File: src/rtl/array_ex_pkg.sv
// Shared definitions for the array_ex register array: default sizes,
// bus word/address types and the {sel, wr} access-decode encoding.
package array_ex_pkg;

    localparam int unsigned DATA_W_DEF = 16;
    localparam int unsigned DEPTH_DEF  = 4;
    localparam int unsigned ADDR_W_DEF = 2;

    typedef logic [DATA_W_DEF-1:0] word_t;
    typedef logic [ADDR_W_DEF-1:0] addr_t;

    // Access type, encoded as {sel, wr}; any code with sel=0 is idle.
    localparam logic [1:0] IDLE  = 2'b00;
    localparam logic [1:0] READ  = 2'b10;
    localparam logic [1:0] WRITE = 2'b11;

    // Collapse {sel, wr} onto IDLE/READ/WRITE so wr is ignored when deselected.
    function automatic logic [1:0] access_decode(input logic sel, input logic wr);
        return sel ? {1'b1, wr} : IDLE;
    endfunction

endpackage : array_ex_pkg

File: src/rtl/array_ex.sv
// Single-port synchronous register array, DEPTH words of DATA_W bits.
// Ports:
//   clk   - system clock, rising-edge active
//   rst   - asynchronous active-low reset; clears every word and rdata
//   addr  - word address of the current access
//   wr    - 1 = write, 0 = read; only meaningful while sel=1
//   sel   - block select; no access when 0
//   wdata - write data
//   rdata - registered read data, one-cycle latency, held between reads
module array_ex
    import array_ex_pkg::*;
#(
    parameter int unsigned DATA_W = DATA_W_DEF,
    parameter int unsigned DEPTH  = DEPTH_DEF,
    parameter int unsigned ADDR_W = ADDR_W_DEF
) (
    input  logic              clk,
    input  logic              rst,
    input  logic [ADDR_W-1:0] addr,
    input  logic              wr,
    input  logic              sel,
    input  logic [DATA_W-1:0] wdata,
    output logic [DATA_W-1:0] rdata
);

    logic [1:0]        acc_c;
    logic [DATA_W-1:0] mem_c [DEPTH];

    assign acc_c = access_decode(sel, wr);

    // One storage word per address, each with its own decoded write enable.
    for (genvar i = 0; i < DEPTH; i++) begin : g_word
        logic              we_c;
        logic [DATA_W-1:0] word_q;

        assign we_c = (acc_c == WRITE) && (addr == ADDR_W'(i));

        always_ff @(posedge clk or negedge rst) begin
            if (!rst) begin
                word_q <= '0;
            end else if (we_c) begin
                word_q <= wdata;
            end
        end

        assign mem_c[i] = word_q;
    end

    // Read register: loads only on a selected read, otherwise holds.
    always_ff @(posedge clk or negedge rst) begin
        if (!rst) begin
            rdata <= '0;
        end else if (acc_c == READ) begin
            rdata <= mem_c[addr];
        end
    end

`ifndef SYNTHESIS
    // Geometry sanity check at elaboration.
    if ((ADDR_W != $clog2(DEPTH)) || (DEPTH < 2)) begin : g_bad_geometry
        $error("array_ex: ADDR_W must equal log2(DEPTH) and DEPTH must be >= 2");
    end

    // Read data is cleared while reset is held.
    a_rdata_reset: assert property (@(posedge clk) !rst |-> (rdata == '0));

    // No word can take a write while reset is held.
    for (genvar i = 0; i < DEPTH; i++) begin : g_chk_word
        a_no_write_in_reset: assert property (@(posedge clk) !rst |-> (g_word[i].word_q == '0));
    end
`endif

endmodule : array_ex

File: config.mk
export PLATFORM = asap7
export DESIGN_NAME = array_ex
export DESIGN_NICKNAME = d
export VERILOG_FILES = /design/src/rtl/array_ex_pkg.sv /design/src/rtl/array_ex.sv
export SDC_FILE = /design/constraint.sdc
export NUM_CORES = 1
export LEC_CHECK = 0
export BUFFER_PORTS_ARGS = -buffer_cell BUFx3_ASAP7_75t_R
export CELL_PAD_IN_SITES_DETAIL_PLACEMENT = 1
export CELL_PAD_IN_SITES_GLOBAL_PLACEMENT = 1
export CORE_ASPECT_RATIO = 1.1
export CORE_MARGIN = 3
export CORE_UTILIZATION = 49
export CORNER = BC
export DETAILED_ROUTE_END_ITERATION = 10
export HOLD_SLACK_MARGIN = 10.0
export PLACE_DENSITY_LB_ADDON = 0.12
export SLEW_MARGIN = 15
export SYNTH_ARGS = -nofsm -noshare
export SYNTH_HDL_FRONTEND = slang
export SYNTH_SLANG_ARGS = --single-unit
File: constraint.sdc
# times in ps, capacitances in fF
create_clock -name clk -period 175 [get_ports clk]
set_input_delay 35 -clock clk [delete_from_list [all_inputs] [get_ports clk]]
set_output_delay 35 -clock clk [all_outputs]
set_load 2 [all_outputs]
File: asap7_excerpts/config.mk
# Excerpt of asap7/config.mk
# A value set with ?= is a default, which the design's own settings replace.
export DONT_USE_CELLS          = *x1p*_ASAP7* *xp*_ASAP7*
export DONT_USE_CELLS          += SDF* ICG*
export PLACE_DENSITY ?= 0.60
export MIN_ROUTING_LAYER       ?= M2
export MIN_CLK_ROUTING_LAYER   ?= M4
export MAX_ROUTING_LAYER       ?= M7
File: asap7_excerpts/tech.lef
# Excerpt of asap7/lef/asap7_tech_1x_201209.lef
LAYER M2
  TYPE ROUTING ;
  DIRECTION HORIZONTAL ;
  WIDTH 0.018 ;
  PITCH 0.045 0.036 ;
END M2
LAYER M3
  TYPE ROUTING ;
  DIRECTION VERTICAL ;
  PITCH 0.036 ;
  WIDTH 0.018 ;
END M3
LAYER M4
  TYPE ROUTING ;
  DIRECTION HORIZONTAL ;
  PITCH 0.048 ;
  WIDTH 0.024 ;
END M4
LAYER M5
  TYPE ROUTING ;
  DIRECTION VERTICAL ;
  PITCH 0.048 ;
  WIDTH 0.024 ;
END M5
LAYER M6
  TYPE ROUTING ;
  DIRECTION HORIZONTAL ;
  PITCH 0.064 ;
  WIDTH 0.032 ;
END M6
LAYER M7
  TYPE ROUTING ;
  DIRECTION VERTICAL ;
  PITCH 0.064 ;
  WIDTH 0.032 ;
  TYPE ROUTING ;
  DIRECTION VERTICAL ;
END M7
# Excerpt of asap7/lef/asap7sc7p5t_28_R_1x_220121a.lef
SITE asap7sc7p5t
  CLASS CORE ;
  SIZE 0.054 BY 0.270 ;
END asap7sc7p5t
File: asap7_excerpts/setRC.tcl
# Excerpt of asap7/setRC.tcl
# kohm/um and fF/um, for estimates until the routed wires are extracted.
set_layer_rc -layer M2 -resistance 4.62311E-02 -capacitance 1.84542E-01
set_layer_rc -layer M3 -resistance 3.63251E-02 -capacitance 1.53955E-01
set_layer_rc -layer M4 -resistance 2.03083E-02 -capacitance 1.89434E-01
set_layer_rc -layer M5 -resistance 1.93005E-02 -capacitance 1.71593E-01
set_layer_rc -layer M6 -resistance 1.18619E-02 -capacitance 1.76146E-01
set_layer_rc -layer M7 -resistance 1.25311E-02 -capacitance 1.47030E-01
set_wire_rc -signal -resistance 3.23151E-02 -capacitance 1.73323E-01
set_wire_rc -clock -resistance 5.13971E-02 -capacitance 1.44549E-01
File: asap7_excerpts/cells.lib
/* An excerpt, not the whole library; the values are those that the flow read. Cells: for some kinds
   of gate, the type with the most instances after synthesis of the first run. Some cells of the
   worst setup path after layout of the first run are included. Delay tables are given for some arcs
   of that path. All files have the units and conditions of the first. Other cells, attributes and
   tables are omitted. */
/* asap7/lib/NLDM/asap7sc7p5t_AO_RVT_FF_nldm_211120.lib.gz */
library (asap7sc7p5t_AO_RVT_FF_nldm_211120) {
  delay_model : table_lookup;
  capacitive_load_unit (1,ff);
  leakage_power_unit : "1pW";
  time_unit : "1ps";
  voltage_unit : "1V";
  nom_temperature : 0;
  nom_voltage : 0.77;
  operating_conditions (PVT_0P77V_0C) {
    process : 1;
    temperature : 0;
    voltage : 0.77;
  }
  cell (AO21x1_ASAP7_75t_R) {
    area : 0.08748;
    leakage_power () {
      value : 82.0151;
    }
    pin (Y) {
      direction : output;
      function : "(A1 * A2) + (B)";
    }
    pin (A1) {
      direction : input;
      capacitance : 0.620008;
    }
    pin (A2) {
      direction : input;
      capacitance : 0.634173;
    }
    pin (B) {
      direction : input;
      capacitance : 0.634463;
    }
  }
}
/* asap7/lib/NLDM/asap7sc7p5t_INVBUF_RVT_FF_nldm_220122.lib.gz */
library (asap7sc7p5t_INVBUF_RVT_FF_nldm_211120) {
  lu_table_template (delay_template_7x7_x1) {
    variable_1 : input_net_transition;
    variable_2 : total_output_net_capacitance;
  }
  cell (BUFx3_ASAP7_75t_R) {
    area : 0.08748;
    pin (Y) {
      direction : output;
      function : "A";
      timing () {
        related_pin : "A";
        timing_sense : positive_unate;
        timing_type : combinational;
        cell_rise (delay_template_7x7_x1) {
          index_1 ("5, 10, 20, 40, 80, 160, 320");
          index_2 ("1.44, 2.88, 5.76, 11.52, 23.04, 46.08, 92.16");
          values ( \
            "11.5991, 13.2707, 16.1685, 21.4832, 31.7658, 52.1587, 92.8633", \
            "13.1278, 14.7776, 17.6644, 22.9715, 33.2555, 53.6453, 94.3518", \
            "15.8255, 17.495, 20.3944, 25.6585, 35.9459, 56.3511, 97.0527", \
            "19.397, 21.1285, 24.0605, 29.4169, 39.6587, 60.0748, 100.767", \
            "24.01, 25.8579, 28.8689, 34.2457, 44.549, 64.9698, 105.804", \
            "29.7434, 31.8028, 35.0564, 40.4207, 50.6544, 71.1613, 111.883", \
            "36.184, 38.5544, 42.1955, 48.0169, 58.3653, 78.6883, 119.356" \
          );
        }
      }
    }
    pin (A) {
      direction : input;
      capacitance : 0.693513;
    }
  }
  cell (INVx1_ASAP7_75t_R) {
    area : 0.04374;
    leakage_power () {
      value : 32.6162;
    }
    pin (Y) {
      direction : output;
      function : "!A";
      timing () {
        related_pin : "A";
        timing_sense : negative_unate;
        timing_type : combinational;
        cell_rise (delay_template_7x7_x1) {
          index_1 ("5, 10, 20, 40, 80, 160, 320");
          index_2 ("0.72, 1.44, 2.88, 5.76, 11.52, 23.04, 46.08");
          values ( \
            "5.14806, 7.10554, 10.9386, 18.4988, 33.611, 63.8098, 124.057", \
            "6.61307, 8.77241, 12.5882, 20.1878, 35.2695, 65.3812, 125.717", \
            "8.68634, 11.5546, 16.0743, 23.6779, 38.7117, 68.7532, 129.057", \
            "11.5826, 15.3862, 21.4407, 30.6086, 45.8807, 76.0423, 136.01", \
            "15.5679, 20.7902, 28.861, 41.2033, 59.6935, 89.9615, 149.886", \
            "21.3729, 28.3053, 39.0587, 55.8996, 80.5968, 117.616, 178.899", \
            "30.1036, 39.2435, 53.6985, 75.924, 109.691, 159.007, 233.942" \
          );
        }
      }
    }
    pin (A) {
      direction : input;
      capacitance : 0.683716;
    }
  }
}
/* asap7/lib/NLDM/asap7sc7p5t_SIMPLE_RVT_FF_nldm_211120.lib.gz */
library (asap7sc7p5t_SIMPLE_RVT_FF_nldm_250407) {
  cell (NAND2x1_ASAP7_75t_R) {
    area : 0.08748;
    cell_leakage_power : 73.0228;
    leakage_power () {
      value : 73.0228;
    }
    pin (Y) {
      direction : output;
      function : "(!A) + (!B)";
    }
    pin (A) {
      direction : input;
      capacitance : 1.07898;
    }
    pin (B) {
      direction : input;
      capacitance : 1.08055;
    }
  }
}
/* asap7/lib/NLDM/asap7sc7p5t_SEQ_RVT_FF_nldm_220123.lib */
library (asap7sc7p5t_SEQ_RVT_FF_nldm_220123) {
  lu_table_template (delay_template_7x7) {
    variable_1 : input_net_transition;
    variable_2 : total_output_net_capacitance;
  }
  cell (DFFASRHQNx1_ASAP7_75t_R) {
    area : 0.37908;
    leakage_power () {
      value : 190.671;
    }
    pin (QN) {
      direction : output;
      function : "IQN";
      timing () {
        related_pin : "CLK";
        timing_sense : non_unate;
        timing_type : rising_edge;
        cell_fall (delay_template_7x7) {
          index_1 ("5, 10, 20, 40, 80, 160, 320");
          index_2 ("0.72, 1.44, 2.88, 5.76, 11.52, 23.04, 46.08");
          values ( \
            "36.5224, 40.4407, 46.7566, 56.3899, 71.9257, 99.6584, 153.253", \
            "38.0546, 41.9779, 48.2945, 57.9249, 73.4601, 101.169, 154.744", \
            "40.8568, 44.7739, 51.0991, 60.73, 76.2625, 103.966, 157.508", \
            "45.0069, 48.9207, 55.2367, 64.8754, 80.4174, 108.155, 161.747", \
            "50.5199, 54.4289, 60.7485, 70.3828, 85.9414, 113.695, 167.257", \
            "57.7569, 61.6462, 67.9493, 77.5765, 93.1119, 120.851, 174.49", \
            "66.8251, 70.6945, 76.9778, 86.5942, 102.135, 129.85, 183.41" \
          );
        }
      }
    }
    pin (CLK) {
      direction : input;
      capacitance : 0.503152;
    }
    pin (D) {
      direction : input;
      capacitance : 0.623429;
    }
    pin (RESETN) {
      direction : input;
      capacitance : 0.802909;
    }
    pin (SETN) {
      direction : input;
      capacitance : 1.16446;
    }
    ff (IQN,IQNN) {
      clear : "!SETN";
      clocked_on : "CLK";
      next_state : "!D";
      preset : "!RESETN";
    }
  }
}
# ---- Use of the excerpt's cells after synthesis of the first run
# lib_cell n total_area_um2
set synth_cell_usage {}
lappend synth_cell_usage {DFFASRHQNx1 80 30.326}
lappend synth_cell_usage {AO21x1 70 6.124}
lappend synth_cell_usage {INVx1 66 2.887}
lappend synth_cell_usage {NAND2x1 35 3.062}
lappend synth_cell_usage {BUFx3 8 0.700}
lappend synth_cell_usage {{types not in the excerpt (15)} 153 16.854}
lappend synth_cell_usage {total 412 59.953}

# ---- Worst setup path after layout of the first run, arc by arc
# Extracted parasitics: loads include the wires, and delays are computed at the effective capacitance, not at the whole load.
dict set report layout_launch {
  path_kind {register to output}
  launch_clk_at_ps 47.0
}
# lib_cell pins edges wire_delay_in_ps input_transition_ps fanout output_load_fF cell_delay_ps
set layout_path_arcs {}
lappend layout_path_arcs {DFFASRHQNx1 {CLK to QN} {rise to fall} 0.0 18.0 1 1.04 42.0}
lappend layout_path_arcs {INVx1 {A to Y} {fall to rise} 0.1 16.3 2 2.31 13.0}
lappend layout_path_arcs {BUFx3 {A to Y} {rise to rise} 0.3 17.9 1 2.34 16.2}
dict set report layout_path_end {
  t_arrival_ps 118.9
  required_ps 140.0
  slack_ps 21.1
}

==> reports/qor.txt, run 1 <==
outcome: finished, final reports clean
first-pass GRT wire length: 2190 um
GRT busiest layer: M2
min-delay src: wdata[11]
design area: 72.3 um^2
Final Cycle Share: 88.0%
clk buf depth: 2
Placed Instances: 605
worst setup path class: flip-flop to output port
Starting Density: 50.5%
drc violations: 0
row cnt: 42
CTS root buf: BUFx4
chip width: 16.5 um
worst hold path class: primary input to flip-flop
final setup vio count: 0
clk sinks: 80
max-slew violations: 0
DR vias/cell: 6.86
TNS Setup: 0 ps
DRT Pass-1 Iters: 3
Core ar.: 119 um^2
GR Util M3: 11.9%
routed wl M3: 688 um
Skew-Pair Late Insertion Delay: 48 ps
clock-pin slew on the worst setup and hold paths: 18 ps
sequential-to-total area share from yosys stat: 50.6%
# nets final: 573
Yosys warnings: 1
non-filler cells, final: 638
M2 Usage GRT: 13.0%
M2 Wirelength: 537 um
Worst setup EP type: output port
vias: 4376
CP top delay family: flip-flops
crit-path cells: INVx1, BUFx3
slowest CP cell: DFFASRHQNx1
crit-path max FO: 2
global route overflow: 0
Synth top cells by count: DFFASRHQNx1 (80), AO21x1 (70), INVx1 (66)
Setup WS pre-CTS: 15.5 ps
Leak: 32.6 nW
CP required: 140 ps
Cell Pwr Density: 24800 nW/um^2
register area: 30.3 um^2
Hold EP: g_word[3].word_q[11]
HPWL after DPL: 1000 um
Buf/Inv on CP: 2
placed inst area: 69.3 um^2
Multi-input gate area: 23.8 um^2
Setup WS post-layout: 21.1 ps
#FFs+latches synth: 80
largest net degree at the start of global routing: 45
Hold Fails Final Rpt: 0
fmax: 6.50 GHz
Layout Area Growth over Synthesis: 20.7%
final core utilization: 60.9%
Reg-to-Reg Start: g_word[3].word_q[4]
Antenna Cells: 0
top cells by area, synth: DFFASRHQNx1 (51%), AO21x1 (10%), OA211x2 (6.2%)
most frequent cell after synthesis: DFFASRHQNx1
Final min period: 154 ps
post-route ant nets: 0
CTS H-tree lvls: 3
Routed WL: 1400 um
WHS Path Cells: 3
RSZ-0062 raised after global routing: no
number of global-route vias before repair: 4068
WL per Instance: 2.20 um
worst r2r path cells: 3
Setup crit start kind: flip-flop
Yosys cell types: 20
Syn Inst Count: 412
initial DRC count: 120
Critical Path Max Stage Delay: 42 ps
Netlist Area Pre-Place: 60.0 um^2
postcts setup bufs: 0
dominant cell type by area after synthesis: DFFASRHQNx1
Max VDD drop: 0.0109 V
Arr. time, crit path: 119 ps
final clock skew: 3.25 ps
Fill cells: 906
Slew @ Worst Pin: 92.4 ps
Slew headroom: 71.1%
routability cong.: 0.563
Die Footprint: 291 um^2
Max-Cap Viols: 0
I/O Buffers: 37
ys async rst share: 100%
Mean Syn Cell Area: 0.146 um^2
M4 WL: 133 um
CTS tree: built
R2R Setup Slk: 55 ps
GRT Util Overall: 5.81%
RR Endpoint: rdata[4]
ys flop type: DFFASRHQNx1
share of cells above drive strength 1: 28.5%
M4 Use GR: 1.64%
# IOs: 38
top-area cell type share of the netlist area: 50.6%
die height: 17.6 um
Num CTS Buffers: 9
[tightest hold or removal path, delay by kind of cell]
family,cells,cell delay [ps]
buffers and inverters,2,24
AOI/OAI and AO/OA,1,15
[what timing repair did]
item	in CTS	in global routing
hold buffers	19	0
gates resized for setup	0	0
endpoints found under the hold margin	73	0
[how the worst max path moves through the flow]
stage,startpoint,endpoint,slack [ps],cells after the start
2_1_floorplan,sel,rdata[0],34,4
3_3_place_gp,addr[0],rdata[6],17,5
3_5_place_dp,addr[0],g_word[1].word_q[8],15,4
4_1_cts,rdata[12],rdata[12],19,2
5_1_grt,rdata[12],rdata[12],15,2
6_report,rdata[12],rdata[12],21,2
[through the flow]
stage,total power [mW],hold slack (ps)
after global routing,1.85,11.4
after global placement,1.33,43.1
final,1.79,13.0
after detailed placement,1.34,44.2
after CTS,1.80,11.5
after floorplan,1.21,18.1
[kinds of logic (layout without fill, tap and decap cells)]
group	after synthesis	after routing	synth area share [%]
AO/OA/AOI/OAI	128	128	24.0
buffers and inverters	99	162	9.61
flip-flops	80	80	50.6
other	1	80	0.0730
AND/OR/NAND/NOR	104	104	15.8
[power breakdown]
part	total (mW)	internal, mW	switching [mW]
registers	0.816	0.747	0.0694
clock network	0.464	0.231	0.233
logic	0.514	0.265	0.249
total	1.79	1.24	0.551
[routing by layer]
layer  vias up  share of wire, %
M6           0                 0
M4          31               9.5
M3         278                49
M5           0               3.1
M7           -                 0
M2        2487                38
M1        1580                 -
[cells in the final DEF, fill, tap and decap left out, drive strengths merged]
cell / instances
BUF: 92
AND2: 1
OA31: 16
AND3: 33
NOR2: 17
AO21: 80
OR4: 1
INV: 70
OA211: 32
TIEHI: 80
NAND2: 35
AND4: 17
DFFASRHQN: 80
[flip-flops by register name, summed over array words and instances, names as in the netlist]
| name | count |
|---|---|
| g_word.word_q | 64 |
| rdata | 16 |
[final cells by class]
| class | instances | share of cell area, % |
|---|---|---|
| Clock buffer | 12 | 2.16 |
| Multi-Input combinational cell | 232 | 32.9 |
| Clock inverter | 2 | 0.202 |
| Sequential cell | 80 | 41.9 |
| Timing Repair Buffer | 80 | 10.4 |
| Tie cell | 80 | 4.84 |
| Tap cell | 84 | 3.39 |
| Inverter | 68 | 4.15 |
(Power assumes the default switching activity.)
==> run 2, diff against run 1 <==
Settings changed: PLACE_DENSITY_LB_ADDON 0.12 to 0.3, REMOVE_ABC_BUFFERS set to 1.
==> reports/qor.txt, run 2 (synthesized netlist as in run 1, its figures left out) <==
crit-path max FO: 2
# nets final: 573
CTS H-tree lvls: 3
Reg-to-Reg Start: g_word[3].word_q[13]
Skew-Pair Late Insertion Delay: 47 ps
vias: 4291
Cell Pwr Density: 24700 nW/um^2
final clock skew: 2.70 ps
CP startpoint: rdata[1]
worst setup path class: flip-flop to output port
initial DRC count: 72
I/O Buffers: 37
RSZ-0062 raised after global routing: no
Die Footprint: 291 um^2
Top Registers: g_word.word_q (64), rdata (16)
max-slew violations: 0
Placed Instances: 606
outcome: finished, final reports clean
Setup crit start kind: flip-flop
final setup vio count: 0
Leak: 31.9 nW
Arr. time, crit path: 115 ps
WL per Instance: 2.21 um
number of global-route vias before repair: 4098
drc violations: 0
Layout Area Growth over Synthesis: 19.9%
clock-pin slew on the worst setup and hold paths: 18 ps
Max-Cap Viols: 0
Worst setup EP type: output port
Critical Path Max Stage Delay: 41 ps
die height: 17.6 um
row cnt: 42
min-delay src: wdata[11]
CTS tree: built
largest reg by FF count: g_word.word_q
HPWL after DPL: 982 um
most frequent cells in the layout: DFFASRHQNx1 (80), TIEHIx1 (80), AO21x1 (70), INVx1 (66), BUFx3 (56)
largest net degree at the start of global routing: 35
GRT Util Overall: 5.85%
Num CTS Buffers: 9
TNS Setup: 0 ps
Final Cycle Share: 85.9%
non-filler cells, final: 639
DR vias/cell: 6.72
CP required: 140 ps
chip width: 16.5 um
DRT Pass-1 Iters: 3
Starting Density: 50.5%
Largest register FFs: 64
first-pass GRT wire length: 2180 um
CTS root buf: BUFx4
Slew headroom: 78.9%
worst hold path class: primary input to flip-flop
slowest CP cell: DFFASRHQNx1
Core ar.: 119 um^2
# IOs: 38
fmax: 6.65 GHz
global route overflow: 0
share of cells above drive strength 1: 28.6%
Final min period: 150 ps
routability cong.: 0.555
clk sinks: 80
Routed WL: 1410 um
Max VDD drop: 0.0112 V
Hold Fails Final Rpt: 0
Slew @ Worst Pin: 67.7 ps
post-cts sizing count: 0
post-route ant nets: 0
R2R Setup Slk: 58 ps
clk buf depth: 2
Antenna Cells: 0
crit-path cells: INVx1, BUFx3
## run 2: cell types whose count changed in the layout (fill, tap and decap cells not counted)
cell,change
BUFx3,+4
BUFx12,-2
BUFx6f,-2
BUFx8,+2
BUFx24,-1
INVx3,-1
INVx4,+1
## run 2: final cells by class
class / count / area [um^2]
tap: 84 / 2.45
sequential: 80 / 30.3
inverter: 68 / 3.00
tie: 80 / 3.50
multi-input combinational: 232 / 23.8
clock buffer: 13 / 1.52
clock inverter: 2 / 0.160
fill: 912 / 46.9
timing repair buffer: 80 / 7.09
## run 2: worst paths after layout
| path | cells after the start | to |
|---|---|---|
| setup / recovery | 2 | rdata[1] |
| hold / removal | 3 | g_word[3].word_q[11] |
| hold reg to reg | 2 | g_word[0].word_q[5] |
| setup reg to reg | 3 | rdata[13] |
| max in group asynchronous | 3 | g_word[3].word_q[5] |
| min in group asynchronous | 3 | g_word[0].word_q[14] |
## run 2: through the flow
step	util, %	hold slack (ps)	total power [mW]	worst slack [ps]	cell area [um^2]
floorplan	-	18.1	1.18	17.4	60.7
CTS	60.5	12.2	1.78	23.2	71.9
global route	60.5	10.9	1.83	17.8	71.9
detailed placement	58.0	41.3	1.33	15.5	68.9
finish	60.5	13.5	1.77	24.6	71.9
global placement	58.0	41.6	1.32	17.9	68.9
## run 2: power breakdown
group	switching (mW)	leakage (nW)	internal (mW)
combinational	0.247	21.4	0.261
clock	0.233	1.30	0.213
sequential	0.0709	9.21	0.747
## run 2: routing by layer
layer	part of all wire [%]	vias to the layer above	track usage (%)	wire length, um
M4	8.2	37	1.47	116
M3	53	217	12.8	743
M6	0	0	0	0
M7	0	-	0	0
M1	-	1581	-	-
M5	4.0	0	1.92	56
M2	35	2456	12.0	494
## run 2: repair_timing
item / 4_1_cts / 5_1_grt
hold buffers: 18 / 0
endpoints found under the setup margin: 0 / 0
setup buffers: 0 / 0
hold endpoints to repair: 69 / 0
## run 2: worst max-delay path: cells and delay by family (launching register included)
kind     cells  cell delay, ps
flops        1              41
buf+inv      2              27
